### config.mk
export PLATFORM = asap7
export DESIGN_NAME = uart_block_tx
export DESIGN_NICKNAME = d
export VERILOG_FILES = /design/src/rtl/uart_block_tx.sv
export SDC_FILE = /design/constraint.sdc
export NUM_CORES = 1
export LEC_CHECK = 0
export CORE_ASPECT_RATIO = 0.8
export CORE_MARGIN = 1
export CORE_UTILIZATION = 50
export CORNER = BC
export CTS_CLUSTER_SIZE = 10
export DETAILED_ROUTE_END_ITERATION = 7
export DONT_BUFFER_PORTS = 1
export GPL_TIMING_DRIVEN = 0
export PLACE_DENSITY_LB_ADDON = 0.08
export SYNTH_ARGS = -nofsm -noshare
export SYNTH_HDL_FRONTEND = slang
export SYNTH_SLANG_ARGS = --single-unit
### constraint.sdc
# times in ps, capacitances in fF
create_clock -name clk -period 310 [get_ports clk]
set_input_delay 62 -clock clk [delete_from_list [all_inputs] [get_ports clk]]
set_output_delay 62 -clock clk [all_outputs]
set_load 5 [all_outputs]
### src/rtl/uart_block_tx.sv
// Transmits a 64-bit block as eight UART frames, MSB byte first, each byte LSB first.
// Optional build macro UART_TX_TWO_STOP_EN extends each frame to two stop bits.
module uart_block_tx #(
   parameter int unsigned CLKS_PER_BIT = 434
) (
   input  logic        clk,
   input  logic        rst,
   input  logic        parity_en,
   input  logic        parity_kind,
   input  logic [64:1] data,
   input  logic        load,
   output logic        txd,
   output logic        busy,
   output logic        ft
);

`ifdef UART_TX_TWO_STOP_EN
   localparam int unsigned STOP_CLKS = 2 * CLKS_PER_BIT;
`else
   localparam int unsigned STOP_CLKS = CLKS_PER_BIT;
`endif
   localparam int unsigned BAUD_W = $clog2(STOP_CLKS);
   localparam logic [BAUD_W-1:0] BAUD_LAST = BAUD_W'(CLKS_PER_BIT - 1);
   localparam logic [BAUD_W-1:0] STOP_LAST = BAUD_W'(STOP_CLKS - 1);

   localparam logic [2:0] S_IDLE   = 3'd0;
   localparam logic [2:0] S_START  = 3'd1;
   localparam logic [2:0] S_DATA   = 3'd2;
   localparam logic [2:0] S_PARITY = 3'd3;
   localparam logic [2:0] S_STOP   = 3'd4;

   logic [2:0]        r_state;
   logic [BAUD_W-1:0] r_baud;
   logic [2:0]        r_bit;
   logic [2:0]        r_byte;
   logic [64:1]       r_data;
   logic              r_par_en;
   logic              r_par_kind;
   logic              r_txd;
   logic              r_ft;

   logic [7:0]        w_byte;
   logic              w_bit_end;
   logic              w_stop_end;
   logic [2:0]        w_bit_nxt;
   logic              w_parity;

   // The byte on the wire always sits in the top of r_data; it shifts up after each stop.
   assign w_byte     = r_data[64:57];
   assign w_bit_end  = (r_baud == BAUD_LAST);
   assign w_stop_end = (r_baud == STOP_LAST);
   assign w_bit_nxt  = r_bit + 3'd1;
   assign w_parity   = (^w_byte) ^ r_par_kind;

   always_ff @(posedge clk) begin
      if (rst) begin
         r_state    <= S_IDLE;
         r_baud     <= '0;
         r_bit      <= '0;
         r_byte     <= '0;
         r_data     <= '0;
         r_par_en   <= 1'b0;
         r_par_kind <= 1'b0;
         r_txd      <= 1'b1;
         r_ft       <= 1'b0;
      end else begin
         r_ft <= 1'b0;
         case (r_state)
            S_IDLE: begin
               r_txd <= 1'b1;
               if (load) begin
                  r_data     <= data;
                  r_par_en   <= parity_en;
                  r_par_kind <= parity_kind;
                  r_baud     <= '0;
                  r_bit      <= '0;
                  r_byte     <= '0;
                  r_txd      <= 1'b0;
                  r_state    <= S_START;
               end
            end
            S_START: begin
               if (w_bit_end) begin
                  r_baud  <= '0;
                  r_txd   <= w_byte[0];
                  r_state <= S_DATA;
               end else begin
                  r_baud <= r_baud + BAUD_W'(1);
               end
            end
            S_DATA: begin
               if (w_bit_end) begin
                  r_baud <= '0;
                  if (r_bit == 3'd7) begin
                     r_bit <= '0;
                     if (r_par_en) begin
                        r_txd   <= w_parity;
                        r_state <= S_PARITY;
                     end else begin
                        r_txd   <= 1'b1;
                        r_state <= S_STOP;
                     end
                  end else begin
                     r_bit <= w_bit_nxt;
                     r_txd <= w_byte[w_bit_nxt];
                  end
               end else begin
                  r_baud <= r_baud + BAUD_W'(1);
               end
            end
            S_PARITY: begin
               if (w_bit_end) begin
                  r_baud  <= '0;
                  r_txd   <= 1'b1;
                  r_state <= S_STOP;
               end else begin
                  r_baud <= r_baud + BAUD_W'(1);
               end
            end
            S_STOP: begin
               if (w_stop_end) begin
                  r_baud <= '0;
                  if (r_byte == 3'd7) begin
                     r_byte  <= '0;
                     r_txd   <= 1'b1;
                     r_ft    <= 1'b1;
                     r_state <= S_IDLE;
                  end else begin
                     r_byte  <= r_byte + 3'd1;
                     r_data  <= {r_data[56:1], 8'h00};
                     r_txd   <= 1'b0;
                     r_state <= S_START;
                  end
               end else begin
                  r_baud <= r_baud + BAUD_W'(1);
               end
            end
            default: begin
               r_txd   <= 1'b1;
               r_state <= S_IDLE;
            end
         endcase
      end
   end

   assign txd  = r_txd;
   assign busy = (r_state != S_IDLE);
   assign ft   = r_ft;

endmodule

# Word-level counts from Yosys, hierarchy flattened
# Index checks and enable logic that the tools add are counted.
[word_totals]
reg_bits = 86
in_bits = 69
elab_cells = 79
[classes]
n_addsub = 3
order_cmp = 1
eq_ne = 14
muxes = 34
n_bitwise = 3
reduce_logical = 15
[ops]
columns = ["operator", "n"]
rows = [
  ["$mux 64", 3],
  ["$pmux 64 s2", 1],
  ["$mux 3", 12],
  ["$mux 9", 2],
  ["$pmux 9 s2", 1],
  ["$pmux 3 s5", 1],
  ["$ne 2x2->1 const B", 7],
  ["$pmux 3 s2", 2],
  ["$mux 1", 10],
  ["$add 9x1->9 const B", 1],
  ["$eq 3x3->1 const B", 3],
  ["$eq 9x9->1 const B", 1],
  ["$reduce_and 4->1", 2],
  ["$reduce_xor 8->1", 1],
  ["$add 3x1->3 const B", 2],
  ["$eq 3x2->1 const B", 2],
  ["$reduce_and 3->1", 2],
  ["$reduce_and 6->1", 1],
  ["$reduce_bool 2->1", 3],
  ["$pmux 1 s5", 1],
  ["$lt 3x4->1 const B", 1],
  ["$reduce_and 2->1", 2],
  ["$reduce_or 4->1", 1],
  ["$bmux 1 s3", 1],
  ["6 further kinds", 7],
]

# Logic depth before layout (Yosys ltp)
# Gate-level depths: netlist (run 1).
[depth]
word_depth = 6
mapped_depth = 10
ltp_nobuf = 7

# Worst setup path after synthesis (run 1)
# OpenSTA, ideal clock, no wires.
[synth_timing]
path_kind = "register -> register"
from = "register r_state[0]"
to = "register r_state[2]"
arrival_time_ps = 199.8
t_required_ps = 294.9
setup_slack_ps = 95.1
stages_incl_launch_ff = 10
n_path_buf = 2
synth_period_minus_slack_ps = 214.9
path_cell_list = "DFFHQNx1 > BUFx3 > AND3x4 > INVx4 > NAND2x1 > AO21x1 > BUFx3 > OA211x2 > AND3x1 > OA21x2"
[synth_via]
elab_chain_len = 3
[synth_lines]
columns = ["item", "line_no", "rtl"]
rows = [
  ["start: declaration", "32", "logic [2:0] r_state;"],
  ["start signal: assignment", "57", "r_state <= S_IDLE;"],
  ["start signal: assignment", "79", "r_state <= S_START;"],
  ["start signal: assignment", "86", "r_state <= S_DATA;"],
  ["$eq 3x2->1 (tied with other cells)", "68", "case (r_state)"],
  ["$ne 2x2->1 (no source line)", "-", ""],
  ["$reduce_and 6->1 (no source line)", "-", ""],
]
# Parallel ways exist; a longest one is shown, timed or not.
# A chain may end at the register's enable or synchronous reset.

# Worst setup path after layout (run 1)
[layout_timing]
from = "register r_state[1]"
to = "register r_data[27] (netlist bit)"
[layout_via]
elab_chain_len = 3
[layout_lines]
columns = ["item", "line_no", "rtl"]
rows = [
  ["$eq 3x3->1 or $logic_not 3->1 (tied branches)", "68", ""],
  ["$ne 2x2->1 (no source line) or $reduce_bool 2->1 (tied branches)", "-", ""],
  ["$reduce_and 4->1 (no source line)", "-", ""],
  ["end signal: assignment", "72", "r_data <= data;"],
  ["end signal: assignment", "130", "r_data <= {r_data[56:1], 8'h00};"],
  ["end: declaration", "36", "logic [64:1] r_data;"],
]
# Parallel ways exist; a longest one is shown, timed or not.

==> flow_metrics.tcl, run 1 <==
set metrics [dict create \
    status "finished, final reports clean" \
    slew_headroom_pct 84.3 \
    insertion_delay_ps 49 \
    drt_first_iter_violations 141 \
    path_max_fanout 10 \
    cts_buffers 9 \
    die_area_um2 183 \
    start_kind "flop" \
    areaGrowthSynthToFinish_pct 5.94 \
    power.density_nw_per_um2 23600 \
    multi_input_area_um2 36.1 \
    remaining_drc_errors 0 \
    tightest_slew_ps 50.3 \
    tns_ps 0 \
    synth.cell_area_um2 66.5 \
    fin_ws_ps 77.3 \
    ios 72 \
    fin_crit_sh_pct 75.1 \
    total_power_mw 1.66 \
    rsz0062_at_grt "no" \
    drtPass1Iterations 4 \
    ys_async_sr_fraction_pct 0 \
    cts_sinks 86 \
    finalClockSkew_ps 2.84 \
    slowest_delay_ps 40 \
    crit_arrival_ps 269 \
    io_buffers 0 \
    yosysUniqueCellTypes 35 \
    wl_m2_um 555 \
    grt_pass1_vias 4176 \
    coreArea_um2 128 \
    grt_pass1_wl_mm 2.05 \
    synth_fa_ha_area_share_pct 0 \
    start_util_pct 51.8 \
    stdcell_count 562 \
    cts_setup_buffers 0 \
    synthFlopType "DFFHQNx1" \
    seqCellArea_um2 25.1 \
    yosysWarnings 1 \
    min_path_type "primary input to flop" \
    rows 37 \
    post-place-cells 546 \
    vias 4379 \
    synth.avg_cell_area_um2 0.141 \
    ctsHoldBuffers 0 \
    fin_nets 552 \
    fillers 672 \
    critical_path_class "flop to flop" \
    wl_m4_um 117 \
    synth_xor_area_share_pct 1.93 \
    clk_pin_slew_ps 18 \
    cts_tree "done" \
    root_buffer "BUFx4" \
    syn-num-nets 541 \
    dp_slack_ps 83.0 \
    max_freq_mhz 4300 \
    grt_use_total_pct 8.73 \
    slew_viol_final 0 \
    finalHoldViolations 0 \
    worst_ir_drop_vdd_mv 5.25 \
    n_antenna_cell 0 \
    synth_simple_gate_area_share_pct 17.4 \
    path_cells "BUFx4f > INVx2 > OR3x1 > BUFx3 > OR2x2 > AND2x4 > BUFx12f > BUFx6f > OA211x2 > AOI211x1" \
    routedWlPerCell_um 2.26 \
    dp_hpwl_um 973 \
    synth.ff_latch_count 86 \
    synth_compound_area_share_pct 34.9 \
    clockBufferDepth 2 \
    cp-end-kind "flop" \
    fin_crit_ps 233 \
    grt.overflow.total 0 \
    cts-resized-gates 0 \
    routed_wirelength_mm 1.27 \
    drive_above_1_share_pct 33.8 \
    routed_via_density 7.79 \
    place_congestion 0.578 \
    antenna_left 0 \
    critPathSlowestCell "DFFHQNx1" \
    critPathRequiredTime_ps 347 \
    dieWidth_um 14.9 \
    synth_comb_area_leader "compound AO/OA/AOI/OAI gates" \
    whs_ps 21.2 \
    grt_max_degree 14 \
    p_leak_nw 39.1 \
    ctsHtreeMaxLevel 3 \
    die_y_um 12.3 \
    dr_wl_m3_um 553 \
    setup_viol 0 \
    netlist_instances 472 \
    ys_seq_area_share_pct 37.7 \
    cap_violations 0 \
]
-- report_power, final --
part | internal (mW) | switching [mW] | total [mW]
Combinational | 0.348 | 0.362 | 0.710
Clock | 0.132 | 0.142 | 0.274
Sequential | 0.603 | 0.0750 | 0.678
-- worst max-delay path: cells and delay by family, from the launching register on --
kind / cells / cell delay (ps)
DFF: 1 / 40
and+or+nand+nor: 3 / 64
buffers and inverters: 5 / 74
AOI/OAI and AO/OA: 2 / 39
-- cells in the final DEF, fill, tap and decap left out, types with 2 or more instances in the layout --
cell type and n:
AOI22x1 2, INVx3 2, OA21x2 9, OA211x2 62, BUFx3 5, AOI21x1 8, OR3x1 14, INVx1 33
INVx2 2, AO21x1 16, NOR2x1 5, NAND2x1 69, AND4x1 2, AO32x1 9, BUFx4f 2, XNOR2x2 8
AND2x2 14, OAI21x1 2, AOI211x1 60, BUFx12 2, OR4x1 5, BUFx4 9, OR2x2 5, AND3x1 9
DFFHQNx1 86, BUFx2 32, BUFx6f 5
-- registers in the layout, indices dropped and copies added, names as in the netlist --
name        flops
r_par_en        1
r_state         3
ft              1
r_data         64
r_bit           3
r_byte          3
r_par_kind      1
r_baud          9
txd             1
-- path summary, 6_finish.rpt --
check	endpoint	depth (start not counted)	slack (ps)	startpoint
min	r_par_kind	1	21	parity_kind
max reg2reg	r_data[27]	10	77	r_state[1]
min reg2reg	r_data[38]	1	40	r_data[38]
max	r_data[27]	10	77	r_state[1]
-- per-layer routing --
layer  share of wire (%)  track usage (%)  vias to the layer above
M1                     -                -                     1729
M3                    44             15.2                      223
M2                    44             21.1                     2379
M4                   9.2             4.43                       48
M5                   3.4             2.22                        0
M6                     0                0                        0
M7                     0                0                        -
-- cells in the mapped netlist (2+ instances only) --
cell,count,area share (%)
DFFHQNx1,86,38
NAND2x1,69,9.1
OA211x2,62,11
AOI211x1,60,16
INVx1,33,2.2
BUFx2,30,3.3
AO21x1,16,2.1
AND2x2,14,1.8
OR3x1,14,1.8
AND3x1,9,1.2
AO32x1,9,1.6
OA21x2,9,1.4
AOI21x1,8,1.4
XNOR2x2,8,1.9
BUFx3,5,0.66
BUFx6f,5,1.1
NOR2x1,5,0.66
OR2x2,5,0.66
OR4x1,5,0.77
AND4x1,2,0.31
AOI22x1,2,0.44
INVx2,2,0.18
OAI21x1,2,0.35
-- cells by family (layout without fill, tap and decap cells) --
group / after synthesis / in the layout
AOI/OAI and AO/OA: 172 / 172
xor gates and xnor gates: 8 / 8
buffers and inverters: 78 / 94
DFF: 86 / 86
and+or+nand+nor: 128 / 128
-- metrics by stage --
step / cell area, um2 / utilization [%]
floorplan: 66.5 / -
global placement: 68.7 / 53.5
detailed placement: 68.7 / 53.5
CTS: 70.5 / 54.9
global route: 70.5 / 54.9
finish: 70.5 / 54.9
-- cell type report --
class                   instances  share of cell area, %
plain buffers                  42                   5.30
clock buffers                  14                   2.34
clock inverters                 2                  0.207
inverters                      36                   2.34
multi-input cells             308                   51.2
flip-flops and latches         86                   35.6
well taps                      74                   3.06
(Power assumes the default switching activity.)
==> inputs of run 2 (changes only) <==
- ABC_AREA: unset -> 1
- clock period: 310 -> 242 ps (I/O delays scaled with it)
==> flow_metrics.tcl, run 2 <==
set metrics [dict create \
    status "finished, final reports clean" \
    synth_top_area_share_pct 35.4 \
    tightest_slew_ps 51.9 \
    finalHoldViolations 0 \
    remaining_drc_errors 0 \
    final_area_um2 76.0 \
    synth.avg_cell_area_um2 0.118 \
    synth_simple_gate_area_share_pct 18.2 \
    place_congestion 0.572 \
    synthFlopType "DFFHQNx1" \
    routed_wirelength_mm 1.44 \
    cts-resized-gates 0 \
    drive_above_1_share_pct 36.0 \
    synth_compound_area_share_pct 32.6 \
    start_util_pct 50.8 \
    clockBufferDepth 2 \
    syn-num-nets 670 \
    coreArea_um2 139 \
    setup_viol 0 \
    clk_pin_slew_ps 21 \
    dp_hpwl_mm 1.10 \
    finalClockSkew_ps 3.34 \
    path_cells "BUFx6f > AND3x1 > BUFx2 > INVx1" \
    synth_top_area_cell "DFFHQNx1" \
    yosysMostFrequentCell "OA21x2" \
    vias 5000 \
    die_area_um2 193 \
    rows 39 \
    reg2reg_slack_ps 14 \
    critPathRequiredTime_ps 194 \
    rr_worst_depth 10 \
    grt_max_degree 15 \
    yosysUniqueCellTypes 30 \
    critical_path_class "flop to primary output" \
    grt.overflow.total 0 \
    ctsHtreeMaxLevel 3 \
    p_leak_nw 48.3 \
    layout_commonest_cell "OA21x2" \
    drt_first_iter_violations 63 \
    start_kind "flop" \
    ys_seq_area_share_pct 35.4 \
    dr_wl_m3_um 593 \
    wl_m2_um 631 \
    root_buffer "BUFx4" \
    cts_tree "done" \
    insertion_delay_ps 50 \
    netlist_instances 601 \
    regMostFlops "r_data" \
    min_to "r_data[2]" \
    fin_crit_ps 233 \
    synthTopCellsByCount "122 x OA21x2, 86 x DFFHQNx1, 86 x INVx1" \
    slew_viol_final 0 \
    n_antenna_cell 0 \
    synth_xor_area_share_pct 2.49 \
    tns_ps 0 \
    critPathSlowestCell "DFFHQNx1" \
    antenna_left 0 \
    areaGrowthSynthToFinish_pct 7.44 \
    power.density_nw_per_um2 34800 \
    whs_path_depth 2 \
    min_path_type "primary input to flop" \
    grt_pass1_wl_mm 2.27 \
    dieWidth_um 15.3 \
    mostFrequentLayoutCells "122 x OA21x2, 86 x INVx1, 86 x DFFHQNx1, 78 x AND3x1, 71 x AO21x1" \
    cp-end-kind "primary output" \
    routedWlPerCell_um 2.07 \
    worst_ir_drop_vdd_mv 7.90 \
    ys_async_sr_fraction_pct 0 \
    rsz0062_at_grt "no" \
    worstReg2RegEnd "r_data[60]" \
    cts_sinks 86 \
    yosysWarnings 1 \
    slew_headroom_pct 83.8 \
    ios 72 \
    largest_reg_flops 64 \
    fin_nets 683 \
    grt_use_total_pct 9.29 \
    routed_via_density 7.17 \
    cap_violations 0 \
    synth.ff_latch_count 86 \
    grt_pass1_vias 4634 \
    max_freq_mhz 4300 \
    fin_crit_sh_pct 96.1 \
    cts_buffers 9 \
    synth_area_leaders "DFFHQNx1 35%, OA21x2 18%, AND3x1 9.6%" \
    placed_area_um2 73.1 \
    crit_arrival_ps 184 \
    min_from "data[2]" \
    r2r-start "r_baud[1]" \
    synth_comb_area_leader "compound AO/OA/AOI/OAI gates" \
    largestRegisters "r_data (64), r_baud (9)" \
    io_buffers 0 \
    slowest_delay_ps 42 \
    path_max_fanout 10 \
    wl_m4_um 148 \
    synth_fa_ha_area_share_pct 0 \
    synth.cell_area_um2 70.8 \
    die_y_um 12.6 \
    drtPass1Iterations 4 \
]
-- run 2: cell types whose count changed after synthesis, moves of 19 or more --
cell,delta
AND3x1,+69
OA211x2,-58
INVx1,+53
NOR2x1,+19
NAND2x1,-54
AO21x1,+55
OA21x2,+113
AOI211x1,-59
-- run 2: area by class of cell --
cell class / count / area [um2]
fill: 782 / 63.3
multi-input combinational: 383 / 37.8
sequential: 86 / 25.1
inverter: 90 / 4.04
buffer: 42 / 3.91
clock buffer: 15 / 2.77
tap: 78 / 2.27
timing repair buffer: 2 / 0.146
clock inverter: 1 / 0.0729
-- run 2: where the power goes --
part           switching [mW]  leakage (nW)  total (mW)  internal (mW)
Sequential             0.0705          13.9       0.850          0.779
Clock                   0.197          2.60       0.512          0.316
Combinational           0.674          31.7        1.28          0.607
-- run 2: how the worst max path moves through the flow --
stage / from / end / depth (start not counted) / slack, ps
final: r_state[1] / busy / 4 / 9
after global placement: r_state[1] / r_data[59] / 10 / 16
after floorplan: r_state[1] / r_data[52] / 9 / 34
after global routing: r_state[1] / busy / 4 / 1
after CTS: r_state[1] / busy / 4 / 9
after detailed placement: r_state[0] / r_data[62] / 9 / 15
-- run 2: repair_timing --
action,in CTS,in global routing
setup buffers,0,0
endpoints found under the hold margin,2,0
hold buffers,2,0
-- run 2: cells by family (layout without fill, tap and decap cells) --
| kind of cell | Yosys count | count (layout) |
|---|---|---|
| AOI/OAI and AO/OA | 229 | 229 |
| xor gates and xnor gates | 11 | 11 |
| buffers and inverters | 132 | 150 |
| DFF | 86 | 86 |
| and+or+nand+nor | 143 | 143 |
-- run 2: per-layer routing --
metal	share of wire (%)	global-route usage [%]
M6	0	0
M2	44	22.7
M7	0	0
M5	4.8	3.45
M4	10	4.88
M3	41	15.5
-- run 2: metrics by stage --
step | worst slack [ps] | hold slack (ps) | utilization [%] | std cells | power [mW]
after floorplan | 33.5 | 38.9 | - | 601 | 2.03
after global placement | 16.2 | 40.7 | 52.4 | 679 | 2.14
after detailed placement | 15.4 | 40.6 | 52.4 | 679 | 2.15
after CTS | 8.56 | 8.46 | 54.6 | 697 | 2.65
after global routing | 1.45 | 6.71 | 54.6 | 697 | 2.73
final | 9.47 | 10.7 | 54.6 | 697 | 2.64
-- run 2: critical path: cells and delay by family (launching register included) --
kind / cells / cell delay [ps]
flip-flops: 1 / 42
buffers and inverters: 3 / 71
AND/OR/NAND/NOR: 1 / 19
